===== src/rtl/interconnect_fabric.sv =====
// Single-master interconnect: decodes CPU requests to one of N_TGT targets or a
// boot shadow ROM, with per-access timeout and a saturating error counter.
module interconnect_fabric #(
    parameter int                      ADDR_W      = 16,
    parameter int                      DATA_W      = 16,
    parameter int                      N_TGT       = 4,
    parameter logic [N_TGT*ADDR_W-1:0] TGT_BASE    = {16'hF000, 16'hE000, 16'h0000, 16'h0000},
    parameter logic [N_TGT*ADDR_W-1:0] TGT_MASK    = {16'hFF00, 16'hF000, 16'hE000, 16'hC000},
    parameter int                      TIMEOUT     = 255,
    parameter int                      SHADOW_LOG2 = 8
) (
    input  logic                    clk,
    input  logic                    reset_n,
    input  logic                    boot_sel,
    input  logic                    cpu_mem_req,
    input  logic                    cpu_mem_read,
    input  logic                    cpu_mem_write,
    input  logic [ADDR_W-1:0]       cpu_mem_addr,
    input  logic [DATA_W-1:0]       cpu_mem_wdata,
    output logic [DATA_W-1:0]       cpu_mem_rdata,
    output logic                    cpu_mem_ready,
    output logic                    cpu_mem_err,
    output logic [N_TGT-1:0]        tgt_req,
    output logic                    tgt_we,
    output logic [ADDR_W-1:0]       tgt_addr,
    output logic [DATA_W-1:0]       tgt_wdata,
    input  logic [N_TGT*DATA_W-1:0] tgt_rdata,
    input  logic [N_TGT-1:0]        tgt_ready,
    output logic [SHADOW_LOG2-1:0]  rom_addr,
    input  logic [DATA_W-1:0]       rom_data,
    output logic                    boot_mode,
    output logic [7:0]              err_count
);

    localparam int IDX_W = (N_TGT > 1) ? $clog2(N_TGT) : 1;
    localparam int CNT_W = 16;
    localparam logic [CNT_W-1:0] TO_LAST = CNT_W'(TIMEOUT - 1);

    typedef enum logic [1:0] {
        IDLE,
        ACCESS,
        SHADOW,
        RESP
    } state_t;

    state_t             state;
    state_t             next_state;

    logic               boot_done;
    logic               armed;
    logic [ADDR_W-1:0]  addr_q;
    logic [DATA_W-1:0]  wdata_q;
    logic               we_q;
    logic [IDX_W-1:0]   sel_q;
    logic [DATA_W-1:0]  rdata_q;
    logic               err_q;
    logic [CNT_W-1:0]   to_cnt;

    logic               hit;
    logic [IDX_W-1:0]   hit_idx;
    logic               shadow_hit;
    logic               rw_bad;
    logic               accept;
    logic               sel_ready;
    logic               timed_out;
    logic [DATA_W-1:0]  tgt_rdata_arr [N_TGT];

    // Address decode; scanning from the top down lets the lowest index win.
    always_comb begin
        hit     = 1'b0;
        hit_idx = '0;
        for (int i = N_TGT - 1; i >= 0; i--) begin
            if ((cpu_mem_addr & TGT_MASK[i*ADDR_W +: ADDR_W]) == TGT_BASE[i*ADDR_W +: ADDR_W]) begin
                hit     = 1'b1;
                hit_idx = IDX_W'(i);
            end
        end
    end

    assign rw_bad     = (cpu_mem_read == cpu_mem_write);
    assign shadow_hit = boot_mode && cpu_mem_read && !cpu_mem_write &&
                        (cpu_mem_addr[ADDR_W-1:SHADOW_LOG2] == '0);
    assign accept     = (state == IDLE) && cpu_mem_req && armed;

    always_comb begin
        for (int i = 0; i < N_TGT; i++) begin
            tgt_rdata_arr[i] = tgt_rdata[i*DATA_W +: DATA_W];
        end
    end

    assign sel_ready = tgt_ready[sel_q];
    assign timed_out = (to_cnt == TO_LAST);

    always_ff @(posedge clk) begin
        if (!reset_n) begin
            state <= IDLE;
        end else begin
            state <= next_state;
        end
    end

    always_comb begin
        next_state = state;
        case (state)
            IDLE: begin
                if (accept) begin
                    if (rw_bad) begin
                        next_state = RESP;
                    end else if (shadow_hit) begin
                        next_state = SHADOW;
                    end else if (hit) begin
                        next_state = ACCESS;
                    end else begin
                        next_state = RESP;
                    end
                end
            end
            ACCESS: begin
                if (sel_ready || timed_out) begin
                    next_state = RESP;
                end
            end
            SHADOW:  next_state = RESP;
            RESP:    next_state = IDLE;
            default: next_state = IDLE;
        endcase
    end

    always_comb begin
        tgt_req       = '0;
        cpu_mem_ready = 1'b0;
        cpu_mem_err   = 1'b0;
        case (state)
            ACCESS: tgt_req[sel_q] = 1'b1;
            RESP: begin
                cpu_mem_ready = 1'b1;
                cpu_mem_err   = err_q;
            end
            default: ;
        endcase
    end

    assign cpu_mem_rdata = rdata_q;
    assign tgt_we        = we_q;
    assign tgt_addr      = addr_q;
    assign tgt_wdata     = wdata_q;
    assign rom_addr      = addr_q[SHADOW_LOG2-1:0];

    // Boot source is sampled once, on the first edge out of reset.
    always_ff @(posedge clk) begin
        if (!reset_n) begin
            boot_mode <= 1'b0;
            boot_done <= 1'b0;
        end else if (!boot_done) begin
            boot_mode <= boot_sel;
            boot_done <= 1'b1;
        end
    end

    // A held request must drop for an IDLE cycle before another one is taken.
    always_ff @(posedge clk) begin
        if (!reset_n) begin
            armed   <= 1'b1;
            addr_q  <= '0;
            wdata_q <= '0;
            we_q    <= 1'b0;
            sel_q   <= '0;
        end else begin
            if (state == IDLE && !cpu_mem_req) begin
                armed <= 1'b1;
            end
            if (accept) begin
                armed   <= 1'b0;
                addr_q  <= cpu_mem_addr;
                wdata_q <= cpu_mem_wdata;
                we_q    <= cpu_mem_write;
                sel_q   <= hit_idx;
            end
        end
    end

    always_ff @(posedge clk) begin
        if (!reset_n) begin
            rdata_q <= '0;
            err_q   <= 1'b0;
            to_cnt  <= '0;
        end else begin
            case (state)
                IDLE: begin
                    if (accept) begin
                        to_cnt <= '0;
                        if (rw_bad || (!shadow_hit && !hit)) begin
                            rdata_q <= '0;
                            err_q   <= 1'b1;
                        end
                    end
                end
                ACCESS: begin
                    // A ready in the last allowed cycle still completes normally.
                    if (sel_ready) begin
                        rdata_q <= we_q ? '0 : tgt_rdata_arr[sel_q];
                        err_q   <= 1'b0;
                    end else if (timed_out) begin
                        rdata_q <= '0;
                        err_q   <= 1'b1;
                    end else begin
                        to_cnt <= to_cnt + 1'b1;
                    end
                end
                SHADOW: begin
                    rdata_q <= rom_data;
                    err_q   <= 1'b0;
                end
                default: ;
            endcase
        end
    end

    always_ff @(posedge clk) begin
        if (!reset_n) begin
            err_count <= 8'h00;
        end else if (state == RESP && err_q && err_count != 8'hFF) begin
            err_count <= err_count + 8'h01;
        end
    end

endmodule


===== config.mk =====
export PLATFORM = asap7
export DESIGN_NAME = interconnect_fabric
export DESIGN_NICKNAME = d
export VERILOG_FILES = /design/src/rtl/interconnect_fabric.sv
export SDC_FILE = /design/constraint.sdc
export NUM_CORES = 1
export LEC_CHECK = 0
export ABC_CLOCK_PERIOD_IN_PS = 594
export BUFFER_PORTS_ARGS = -buffer_cell BUFx4_ASAP7_75t_R
export CAP_MARGIN = 25
export CORE_MARGIN = 1
export CORE_UTILIZATION = 53
export CORNER = WC
export CTS_BUF_LIST = BUFx4_ASAP7_75t_R
export DETAILED_ROUTE_END_ITERATION = 10
export PLACE_DENSITY = 0.84
export SETUP_SLACK_MARGIN = 30.0
export SLEW_MARGIN = 20
export SYNTH_ARGS = -nofsm -noshare
export SYNTH_HDL_FRONTEND = slang
export SYNTH_SLANG_ARGS = --single-unit

===== constraint.sdc =====
# times in ps, capacitances in fF
create_clock -name clk -period 594 [get_ports clk]
set_input_delay 0 -clock clk [delete_from_list [all_inputs] [get_ports clk]]
set_output_delay 0 -clock clk [all_outputs]
set_load 1 [all_outputs]

### Word-level counts from Yosys, hierarchy flattened

Cells that the tools add are included.

| storage, ports and cells | value |
|---|---|
| input bits | 122 |
| flip-flop bits (word level) | 81 |
| output and inout bits | 72 |
| word-level logic and storage cells | 100 |

| operators by class | value |
|---|---|
| magnitude comparators | 3 |
| multiplexer cells | 42 |
| add/sub/neg operators | 2 |
| equal/unequal tests | 14 |
| reduce and logical (&&, ||, !) cells | 26 |
| bitwise logic cells | 1 |

Operators by type and width:

| kind | count |
|---|---|
| $mux W16 | 10 |
| $pmux W16 S3 | 1 |
| $bmux W16 S2 | 1 |
| $logic_not A16 Y1 | 2 |
| $pmux W16 S2 | 1 |
| $mux W2 | 9 |
| $add A16 B1 Y16 const B | 1 |
| $eq A16 B8 Y1 const B | 1 |
| $mux W1 | 15 |
| $logic_and A1 B1 Y1 | 10 |
| $add A8 B1 Y8 const B | 1 |
| $eq A8 B8 Y1 const B | 1 |
| $logic_not A8 Y1 | 1 |
| $ne A2 B2 Y1 const B | 4 |
| $ne A8 B8 Y1 const B | 1 |
| $pmux W2 S4 | 1 |
| $reduce_and A4 Y1 | 2 |
| $eq A2 B2 Y1 const B | 2 |
| $eq A4 B4 Y1 const B | 1 |
| $logic_not A1 Y1 | 4 |
| $mux W4 | 1 |
| $reduce_bool A2 Y1 | 2 |
| $ge A3 B3 Y1 const B | 1 |
| $lt A2 B3 Y1 const B | 1 |
| 13 further kinds | 14 |

### Depth between registers and ports, before layout

Gate-level depths: netlist (run 1).

| depth | value |
|---|---|
| depth in word-level cells | 11 |
| gate-level depth with buffers | 9 |
| mapped depth without buffers | 6 |

### Worst setup path after synthesis (run 1)

Ideal clock, no wire load.

| timing path | value |
|---|---|
| kind | register -> register |
| start point | reg to_cnt[0] |
| end point | reg to_cnt[14] |
| data arrival time | 483.2 ps |
| period minus slack after synthesis | 510.5 ps |
| setup time | 27.3 ps |
| stages on the path, launching flop included | 8 |
| buffers on the path | 1 |
| data required time | 566.7 ps |
| setup slack | 83.5 ps |
| cell sequence | DFFHQNx1 -> OR4x1 -> OR5x1 -> OR4x1 -> INVx1 -> AND3x1 -> AO32x1 -> BUFx3 |

| on the way | value |
|---|---|
| word-level cells in the longest chain between the ends | 4 |
| elaborated cells between the ends (all ways) | 7 |
| those cells by class | add/sub: 1; eq/ne: 2; mux: 3; reduce/logical: 1 |

RTL lines:

| what | RTL line | text |
|---|---|---|
| start, declared | 57 | `logic [CNT_W-1:0] to_cnt;` |
| start signal, assigned | 207 | `to_cnt <= to_cnt + 1'b1;` |
| $add A16 B1 Y16 | 207 |  |
| $mux W16 | 203 | `end else if (timed_out) begin` |
| $mux W16 | 200 | `if (sel_ready) begin` |
| $pmux W16 S2 | 188 | `case (state)` |

Parallel ways exist; a longest one is shown, timed or not. The select of a mux whose other input is x is not followed.
A chain may end at the register's enable or synchronous reset.

### Worst setup path in the final report (run 1)

| timing path | value |
|---|---|
| start point | reg to_cnt[0] |
| end point | reg to_cnt[15] |

The elaborated chain is that of the path after synthesis.

==> impl_metrics.py, run 1 <==
metrics = {
    "global_routing": {
        "use_m2_pct": 24.04,
        "grt_util_m3_pct": 20.89,
        "grt_pass1_wl_mm": 2.620,
        "grt_overflow": 0,
        "grt_use_total_pct": 11.09,
        "busiest_layer": "M2",
        "m4_usage_pct": 5.347,
        "grt_pass1_vias": 5632,
        "grt_max_degree": 95,
    },
    "synth": {
        "ys_types": 24,
        "synth_common_cells": "INVx1 (117), BUFx2 (88), DFFHQNx1 (81)",
        "synth_ff_type": "DFFHQNx1",
        "synth_fp_nets": 747,
        "synth_seq_cells": 81,
        "seq_area_frac_synth_pct": 34.08,
        "netlist_instances": 625,
        "yosysWarnings": 1,
        "synth_area_leaders": "DFFHQNx1 (34%), OA211x2 (9.8%), BUFx2 (9.3%), INVx1 (7.4%), OR2x2 (6.3%)",
        "yosysTopAreaCell": "DFFHQNx1",
        "async_reset_ff_share_pct": 0,
        "syn_area_um2": 69.30,
        "synth_area_per_cell_um2": 0.1109,
        "synth_top_area_share_pct": 34.08,
        "yosysMostFrequentCell": "INVx1",
    },
    "routing": {
        "wl_m2_um": 599,
        "firstDrtPassIters": 4,
        "drt_iter0_drc": 107,
        "drc": 0,
        "drt-wirelength-per-cell_um": 1.818,
        "antenna_left": 0,
        "wl_m3_um": 733,
        "avgViaCountPerCell": 6.427,
        "vias": 5771,
        "dr_wl_m4_um": 212,
        "drt-total-wl_mm": 1.633,
    },
    "power": {
        "swShare_pct": 29.12,
        "power_frac_clock_pct": 20.3,
        "power_density_nw_per_um2": 3831,
        "seqPwrFrac_pct": 43.6,
        "p_leak_nw": 1283,
        "pwr-share-comb_pct": 36.1,
        "power.internal_uw": 247.3,
        "ir_drop_mv": 1.860,
        "switchingPower_uw": 102.1,
    },
    "clock_network": {
        "cts_tree": "done",
        "worstSkewPairLatency_ps": 94,
        "cts_max_level": 3,
        "clk_pin_slew_ps": 38,
        "cts_max_path_buffers": 2,
        "cts-root-buf": "BUFx4",
        "clock_sinks": 81,
        "cts_buffers": 9,
    },
    "floorplan": {
        "initial_core_util_pct": 53.63,
        "die_w_um": 13.43,
        "die_h_um": 13.43,
        "core_um2": 129.2,
        "num_rows": 42,
        "dieArea_um2": 180.5,
        "pin_count": 194,
    },
    "sta": {
        "tightest_slew_ps": 224.9,
        "relSlewSlack_pct": 29.72,
        "fin_crit_sh_pct": 89.86,
        "fin_worst_skew_ps": 7.252,
        "min_period_ps": 533.8,
        "hold_viol": 0,
        "maxSlewViolCount": 0,
        "tns_ps": 0,
        "fmax_mhz": 1873,
        "setup_viol": 0,
        "rsz0062_at_grt": "false",
    },
    "worst_setup_path": {
        "critPathCapture": "to_cnt[15]$_SDFFE_PN0P_",
        "startpoint": "to_cnt[0]$_SDFFE_PN0P_",
        "r2r_slack_ps": 60,
        "r2r-end": "to_cnt[15]$_SDFFE_PN0P_",
        "start_kind": "flop",
        "critical_path.endpoint_type": "flop",
        "crit_type": "reg -> reg",
        "required_ps": 663,
        "rr_startpoint": "to_cnt[0]$_SDFFE_PN0P_",
        "worstPathMaxFanout": 8,
        "rr_worst_depth": 5,
        "crit_arrival_ps": 602,
    },
    "finish": {
        "area_growth_pct": 32.11,
        "nNetsFinal": 932,
        "fin_cells": 898,
        "drive_gt1_share_pct": 54.55,
        "n_antenna_cell": 0,
    },
    "min_path": {
        "holdCritPathClass": "in -> reg",
    },
    "flow_run": {
        "maxCapViolations": 0,
    },
    "placement": {
        "place_hpwl_mm": 1.204,
        "dpl.cell_count": 819,
        "port_buffers": 193,
        "gp_congestion": 0.5734,
    },
    "outcome": {
        "status": "completed",
    },
}
[cell families after synthesis]
logic type | share of synthesized area [%]
buffers and inverters | 16.89
AND/OR/NAND/NOR | 24.28
AO/OA/AOI/OAI | 23.82
flip-flops | 34.08
XOR/XNOR | 0.9257
[routing by layer]
metal	vias up	part of all wire, %
M7	-	0
M6	0	0
M5	0	5.4
M4	101	13
M3	402	45
M2	2889	37
M1	2379	-
[what timing repair did]
item                      in CTS  in global routing
gates resized for setup        0                  0
hold endpoints to repair      54                  3
hold buffers                  61                  3
setup buffers                  0                  0
[critical path, stage by stage, from the launching register on]
cell	delay (ps)
DFFHQNx1	115
OR4x1	97
OR5x1	107
OR4x1	85
OR5x1	82
AOI21x1	23
[cells in the final DEF (no fill, tap or decap), types with 2 or more instances in the layout]
cell	instances
AND2x2	43
DFFHQNx1	80
XNOR2x2	4
NAND2x1	36
BUFx2	69
INVx1	117
OAI21x1	10
OR5x1	4
OR4x1	10
NOR2x1	6
AOI21x1	4
OR3x1	12
OA211x2	58
INVx4	3
BUFx4	203
AND4x1	5
AO21x1	27
OR2x2	50
AO22x1	17
NOR3x1	2
AND3x1	17
OA21x2	9
AO32x1	21
[final cells by class]
type | instances | area, um2
repair buffers | 264 | 24.96
clock inverters | 5 | 0.3937
flip-flops and latches | 81 | 23.63
well taps | 84 | 2.449
inverters | 117 | 5.118
clock buffers | 10 | 1.021
fillers | 603 | 37.66
multi-input cells | 337 | 33.97
[sequential cells by signal, indices dropped and copies added, names as in the netlist, 2 cells and up]
name / count
cpu_mem_rdata: 16
tgt_addr: 16
tgt_wdata: 16
to_cnt: 16
err_count: 8
sel_q: 2
state: 2
[power groups by stage]
stage | Clock, mW | Sequential [mW] | Combinational (mW)
finish | 0.0711 | 0.153 | 0.127
global route | 0.0757 | 0.153 | 0.133
CTS | 0.0714 | 0.153 | 0.126
detailed placement | 0 | 0.158 | 0.120
global placement | 0 | 0.158 | 0.119
floorplan | 0 | 0.157 | 0.0860
[how the worst min path moves through the flow]
stage,from,slack [ps],end,depth (start not counted)
5_1_grt,rom_data[7],0.6,cpu_mem_rdata[7]$_SDFFE_PN0P_,4
2_1_floorplan,reset_n,-16,boot_done$_DFF_P_,0
6_report,cpu_mem_req,5,armed$_SDFFE_PN1P_,5
3_3_place_gp,cpu_mem_addr[8],69,tgt_addr[8]$_SDFFE_PN0P_,2
4_1_cts,rom_data[10],1,cpu_mem_rdata[10]$_SDFFE_PN0P_,4
3_5_place_dp,cpu_mem_addr[9],69,tgt_addr[9]$_SDFFE_PN0P_,2
[metrics by stage]
step | utilization [%] | total power, mW | hold WS, ps | setup WS (ps) | instance area [um2]
after floorplan | - | 0.2426 | -16.02 | 83.53 | 69.30
after global placement | 66.15 | 0.2772 | 68.69 | 82.80 | 85.47
after detailed placement | 66.15 | 0.2787 | 68.67 | 69.01 | 85.47
after CTS | 70.68 | 0.3508 | 1.483 | 60.99 | 91.33
after global routing | 70.85 | 0.3622 | 0.5965 | 46.12 | 91.55
final | 70.85 | 0.3507 | 4.832 | 60.23 | 91.55
Note: power is estimated with default switching activity, not from simulation.
==> inputs of run 2 (changes only) <==
ABC_CLOCK_PERIOD_IN_PS = 525   (was 594)
clock period = 525 ps   (was 594 ps; I/O delays follow)
==> impl_metrics.py, run 2 (synthesis results as in run 1) <==
metrics = {
    "floorplan": {
        "die_w_um": 13.43,
        "die_h_um": 13.43,
        "core_um2": 129.2,
        "pin_count": 194,
        "dieArea_um2": 180.5,
        "initial_core_util_pct": 53.63,
        "num_rows": 42,
    },
    "worst_setup_path": {
        "cpMaxStageDelayCell": "DFFHQNx1",
        "crit_path_max_incr_delay_ps": 106,
        "crit_cells": 7,
        "crit_arrival_ps": 549,
        "r2r-end": "to_cnt[10]$_SDFFE_PN0P_",
        "worstPathMaxFanout": 23,
        "crit_family": "simple AND/OR/NAND/NOR gates",
        "rr_worst_depth": 7,
        "critical_path.endpoint_type": "flop",
        "start_kind": "flop",
        "critical_path.n_buffers_inverters": 2,
        "path_cells": "INVx1 -> OR4x1 -> OR4x1 -> OAI22x1 -> BUFx3 -> OA21x2 -> OA21x2",
        "crit_type": "reg -> reg",
        "rr_startpoint": "to_cnt[11]$_SDFFE_PN0P_",
        "required_ps": 598,
        "r2r_slack_ps": 48,
    },
    "routing": {
        "drt-wirelength-per-cell_um": 1.834,
        "drc": 0,
        "drt_iter0_drc": 109,
        "vias": 5936,
        "antenna_left": 0,
        "avgViaCountPerCell": 6.537,
        "drt-total-wl_mm": 1.665,
        "firstDrtPassIters": 4,
    },
    "sta": {
        "maxSlewViolCount": 0,
        "tns_ps": 0,
        "rsz0062_at_grt": "false",
        "relSlewSlack_pct": 41.30,
        "min_period_ps": 476.6,
        "tightest_slew_ps": 187.8,
        "setup_viol": 0,
        "fin_worst_skew_ps": 6.238,
        "hold_viol": 0,
        "fin_crit_sh_pct": 90.78,
        "fmax_mhz": 2098,
        "setup_ws_ps": 48.41,
    },
    "global_routing": {
        "grt_pass1_vias": 5782,
        "grt_pass1_wl_mm": 2.644,
        "grt_max_degree": 69,
        "grt_use_total_pct": 11.12,
        "grt_overflow": 0,
    },
    "finish": {
        "fillers": 629,
        "drive_gt1_share_pct": 55.34,
        "layout_commonest_cell": "BUFx4",
        "area_growth_pct": 33.28,
        "nNetsFinal": 941,
        "mostFrequentLayoutCells": "BUFx4 (202), INVx1 (116), DFFHQNx1 (80)",
        "fin_cells": 908,
        "n_antenna_cell": 0,
    },
    "clock_network": {
        "worstSkewPairLatency_ps": 94,
        "cts_buffers": 9,
        "cts_tree": "done",
        "cts-root-buf": "BUFx4",
        "cts_max_level": 3,
        "postCtsSetupBuffers": 0,
        "cts_max_path_buffers": 2,
        "clock_sinks": 81,
        "clk_pin_slew_ps": 40,
    },
    "min_path": {
        "whs_path_depth": 4,
        "holdPathEnd": "cpu_mem_rdata[6]$_SDFFE_PN0P_",
        "holdCritPathClass": "in -> reg",
        "hold_start": "rom_data[6]",
    },
    "placement": {
        "gp_congestion": 0.5722,
        "port_buffers": 193,
        "place_hpwl_mm": 1.226,
        "dp_slack_ps": 44.08,
        "dpl.cell_count": 822,
    },
    "power": {
        "ir_drop_mv": 2.257,
        "p_leak_nw": 1297,
        "power_density_nw_per_um2": 4345,
        "power_uw": 401.4,
    },
    "outcome": {
        "status": "completed",
    },
    "flow_run": {
        "maxCapViolations": 0,
    },
}
-- run 2: cell count changes in the layout (fill, tap and decap cells not counted) --
cell    change
BUFx6f      -1
BUFx3       +2
BUFx4       -1
OR3x2       +1
INVx4       -1
INVx3       +1
BUFx2       +8
INVx1       -1
INVx6       +3
OR3x1       -1
-- run 2: how the worst max path moves through the flow --
stage | start | endpoint | slack (ps)
4_1_cts | state[0]$_SDFFE_PN0P_ | cpu_mem_rdata[13]$_SDFFE_PN0P_ | 37
3_5_place_dp | state[0]$_SDFFE_PN0P_ | cpu_mem_rdata[13]$_SDFFE_PN0P_ | 44
2_1_floorplan | to_cnt[0]$_SDFFE_PN0P_ | to_cnt[14]$_SDFFE_PN0P_ | 16
3_3_place_gp | state[0]$_SDFFE_PN0P_ | cpu_mem_rdata[9]$_SDFFE_PN0P_ | 57
6_report | to_cnt[11]$_SDFFE_PN0P_ | to_cnt[10]$_SDFFE_PN0P_ | 48
5_1_grt | to_cnt[11]$_SDFFE_PN0P_ | to_cnt[10]$_SDFFE_PN0P_ | 33
-- run 2: layout make-up --
cell class	instances	area [um2]	area share (%)
Multi-Input combinational cell	337	33.99	36.80
Timing Repair Buffer	273	25.57	27.69
Sequential cell	81	23.63	25.59
Inverter	117	5.132	5.556
Tap cell	84	2.449	2.652
Clock buffer	9	0.9185	0.9945
Clock inverter	7	0.6707	0.7261
-- run 2: tightest hold or removal path: stages --
cell and delay (ps):
BUFx2 23, BUFx4 37, AO32x1 31, AO22x1 32
-- run 2: metrics by stage --
stage	util, %	hold WS (ps)	area, um2
6_report	71.49	4.226	92.36
2_1_floorplan	-	-16.02	69.30
5_1_grt	71.49	0.03883	92.36
4_1_cts	71.01	0.5211	91.75
3_3_place_gp	66.28	68.70	85.64
3_5_place_dp	66.28	69.14	85.64
-- run 2: repair_timing --
action | CTS | global route
hold buffers | 62 | 8
gates resized for setup | 0 | 2
hold endpoints to repair | 57 | 8
endpoints found under the setup margin | 0 | 17
-- run 2: where the power goes --
| part | total, mW | internal (mW) | switching, mW |
|---|---|---|---|
| registers | 0.173 | 0.166 | 0.00700 |
| logic | 0.144 | 0.0842 | 0.0589 |
| clock network | 0.0844 | 0.0305 | 0.0539 |
-- run 2: routing by layer --
layer	track usage [%]	routed length (um)
M2	23.88	613
M3	22.09	769
M4	3.883	191
M5	4.548	91
M6	0	0
M7	0	0
==> inputs of run 3 (changes only) <==
REMOVE_ABC_BUFFERS = 1   (was not set)
==> impl_metrics.py, run 3 (synthesis results as in run 1) <==
metrics = {
    "clock_network": {
        "cts_max_level": 3,
        "clock_sinks": 81,
        "cts-root-buf": "BUFx4",
        "cts_buffers": 9,
        "cts_tree": "done",
        "clk_pin_slew_ps": 40,
        "cts_max_path_buffers": 2,
        "worstSkewPairLatency_ps": 94,
    },
    "worst_setup_path": {
        "required_ps": 598,
        "worstPathMaxFanout": 23,
        "start_kind": "flop",
        "crit_type": "reg -> reg",
        "cpMaxStageDelayCell": "DFFHQNx1",
        "crit_arrival_ps": 555,
        "path_cells": "INVx1 -> OR4x1 -> OR4x1 -> OAI22x1 -> BUFx3 -> OA21x2 -> OA21x2",
        "crit_path_max_incr_delay_ps": 108,
        "critical_path.endpoint_type": "flop",
    },
    "global_routing": {
        "grt_pass1_vias": 5738,
        "grt_pass1_wl_mm": 2.598,
        "grt_max_degree": 64,
        "grt_overflow": 0,
        "grt_use_total_pct": 10.99,
    },
    "placement": {
        "port_buffers": 193,
        "dpl.cell_count": 823,
        "gp_congestion": 0.5685,
        "place_hpwl_mm": 1.183,
    },
    "routing": {
        "dr_wl_m4_um": 240,
        "wl_m2_um": 576,
        "drt_iter0_drc": 103,
        "drt-total-wl_mm": 1.628,
        "antenna_left": 0,
        "avgViaCountPerCell": 6.383,
        "drt-wirelength-per-cell_um": 1.781,
        "wl_m3_um": 739,
        "routed.top_layer": "M5",
        "firstDrtPassIters": 4,
        "drc": 0,
        "vias": 5834,
    },
    "sta": {
        "tightest_slew_ps": 189.1,
        "min_period_ps": 481.2,
        "maxSlewViolCount": 0,
        "fin_worst_skew_ps": 6.613,
        "relSlewSlack_pct": 40.89,
        "hold_viol": 0,
        "rsz0062_at_grt": "false",
        "fmax_mhz": 2078,
        "fin_crit_sh_pct": 91.66,
        "setup_viol": 0,
        "fin_hold_ws_ps": 2.067,
    },
    "finish": {
        "drive_gt1_share_pct": 55.54,
        "nNetsFinal": 948,
        "multiInputGateArea_um2": 33.99,
        "layout_commonest_cell": "BUFx4",
        "mostFrequentLayoutCells": "BUFx4 (202), INVx1 (117), BUFx2 (85)",
        "fin_cells": 914,
        "n_antenna_cell": 0,
        "fillers": 648,
        "fin_util_pct": 71.94,
        "area_growth_pct": 34.13,
        "regArea_um2": 23.63,
    },
    "power": {
        "p_leak_nw": 1301,
        "ir_drop_mv": 2.169,
        "power_uw": 398.4,
        "power_density_nw_per_um2": 4287,
    },
    "min_path": {
        "holdCritPathClass": "in -> reg",
    },
    "floorplan": {
        "num_rows": 42,
        "core_um2": 129.2,
        "die_w_um": 13.43,
        "dieArea_um2": 180.5,
        "die_h_um": 13.43,
        "pin_count": 194,
        "initial_core_util_pct": 53.63,
    },
    "outcome": {
        "status": "completed",
    },
    "flow_run": {
        "maxCapViolations": 0,
    },
}
[run 3: changes by cell type in the layout (fill, tap and decap cells not counted), sizes merged]
cell     delta
BUF         +7
CKINVDC     +1
INV         -2
[run 3: critical path, delay by kind of cell, from the launching register on]
| family | cells | cell delay (ps) |
|---|---|---|
| and+or+nand+nor | 2 | 135 |
| DFF | 1 | 108 |
| buffers and inverters | 2 | 101 |
| AOI/OAI and AO/OA | 3 | 113 |
[run 3: area by class of cell]
| cell class | instances | share of cell area [%] |
|---|---|---|
| multi-input cells | 337 | 36.56 |
| clock inverters | 6 | 0.8000 |
| clock buffers | 9 | 0.9882 |
| repair buffers | 280 | 28.08 |
| flip-flops and latches | 81 | 25.43 |
| inverters | 117 | 5.506 |
| well taps | 84 | 2.635 |
[run 3: final timing paths]
check / slack (ps) / to / cells after the start / from
max: 44 / to_cnt[10]$_SDFFE_PN0P_ / 7 / to_cnt[11]$_SDFFE_PN0P_
max reg2reg: 44 / to_cnt[10]$_SDFFE_PN0P_ / 7 / to_cnt[11]$_SDFFE_PN0P_
min: 2 / cpu_mem_rdata[6]$_SDFFE_PN0P_ / 4 / rom_data[6]
min reg2reg: 90 / err_q$_SDFFE_PN0P_ / 1 / err_q$_SDFFE_PN0P_
[run 3: routing by layer]
metal,vias up,global-route usage (%)
M7,-,0
M6,0,0
M5,0,3.596
M4,88,6.967
M3,389,20.77
M2,2946,22.74
M1,2411,-
[run 3: stage by stage]
step | instance area [um2] | worst slack, ps | setup TNS, ps
floorplan | 62.71 | -302.0 | -8920
global placement | 85.73 | 46.28 | 0
detailed placement | 85.73 | 34.01 | 0
CTS | 92.50 | 30.46 | 0
global route | 92.95 | 29.85 | 0
finish | 92.95 | 43.79 | 0
[run 3: report_power, final]
part / internal [mW] / total, mW / leakage, nW / switching (mW)
Sequential: 0.166 / 0.173 / 216 / 0.00698
Combinational: 0.0850 / 0.144 / 1060 / 0.0583
Clock: 0.0292 / 0.0812 / 23.2 / 0.0520
[run 3: timing repair]
action,in CTS,in global routing
hold endpoints to repair,58,5
setup buffers,0,1
setup endpoints to repair,0,17
gates resized for setup,0,1
hold buffers,70,5
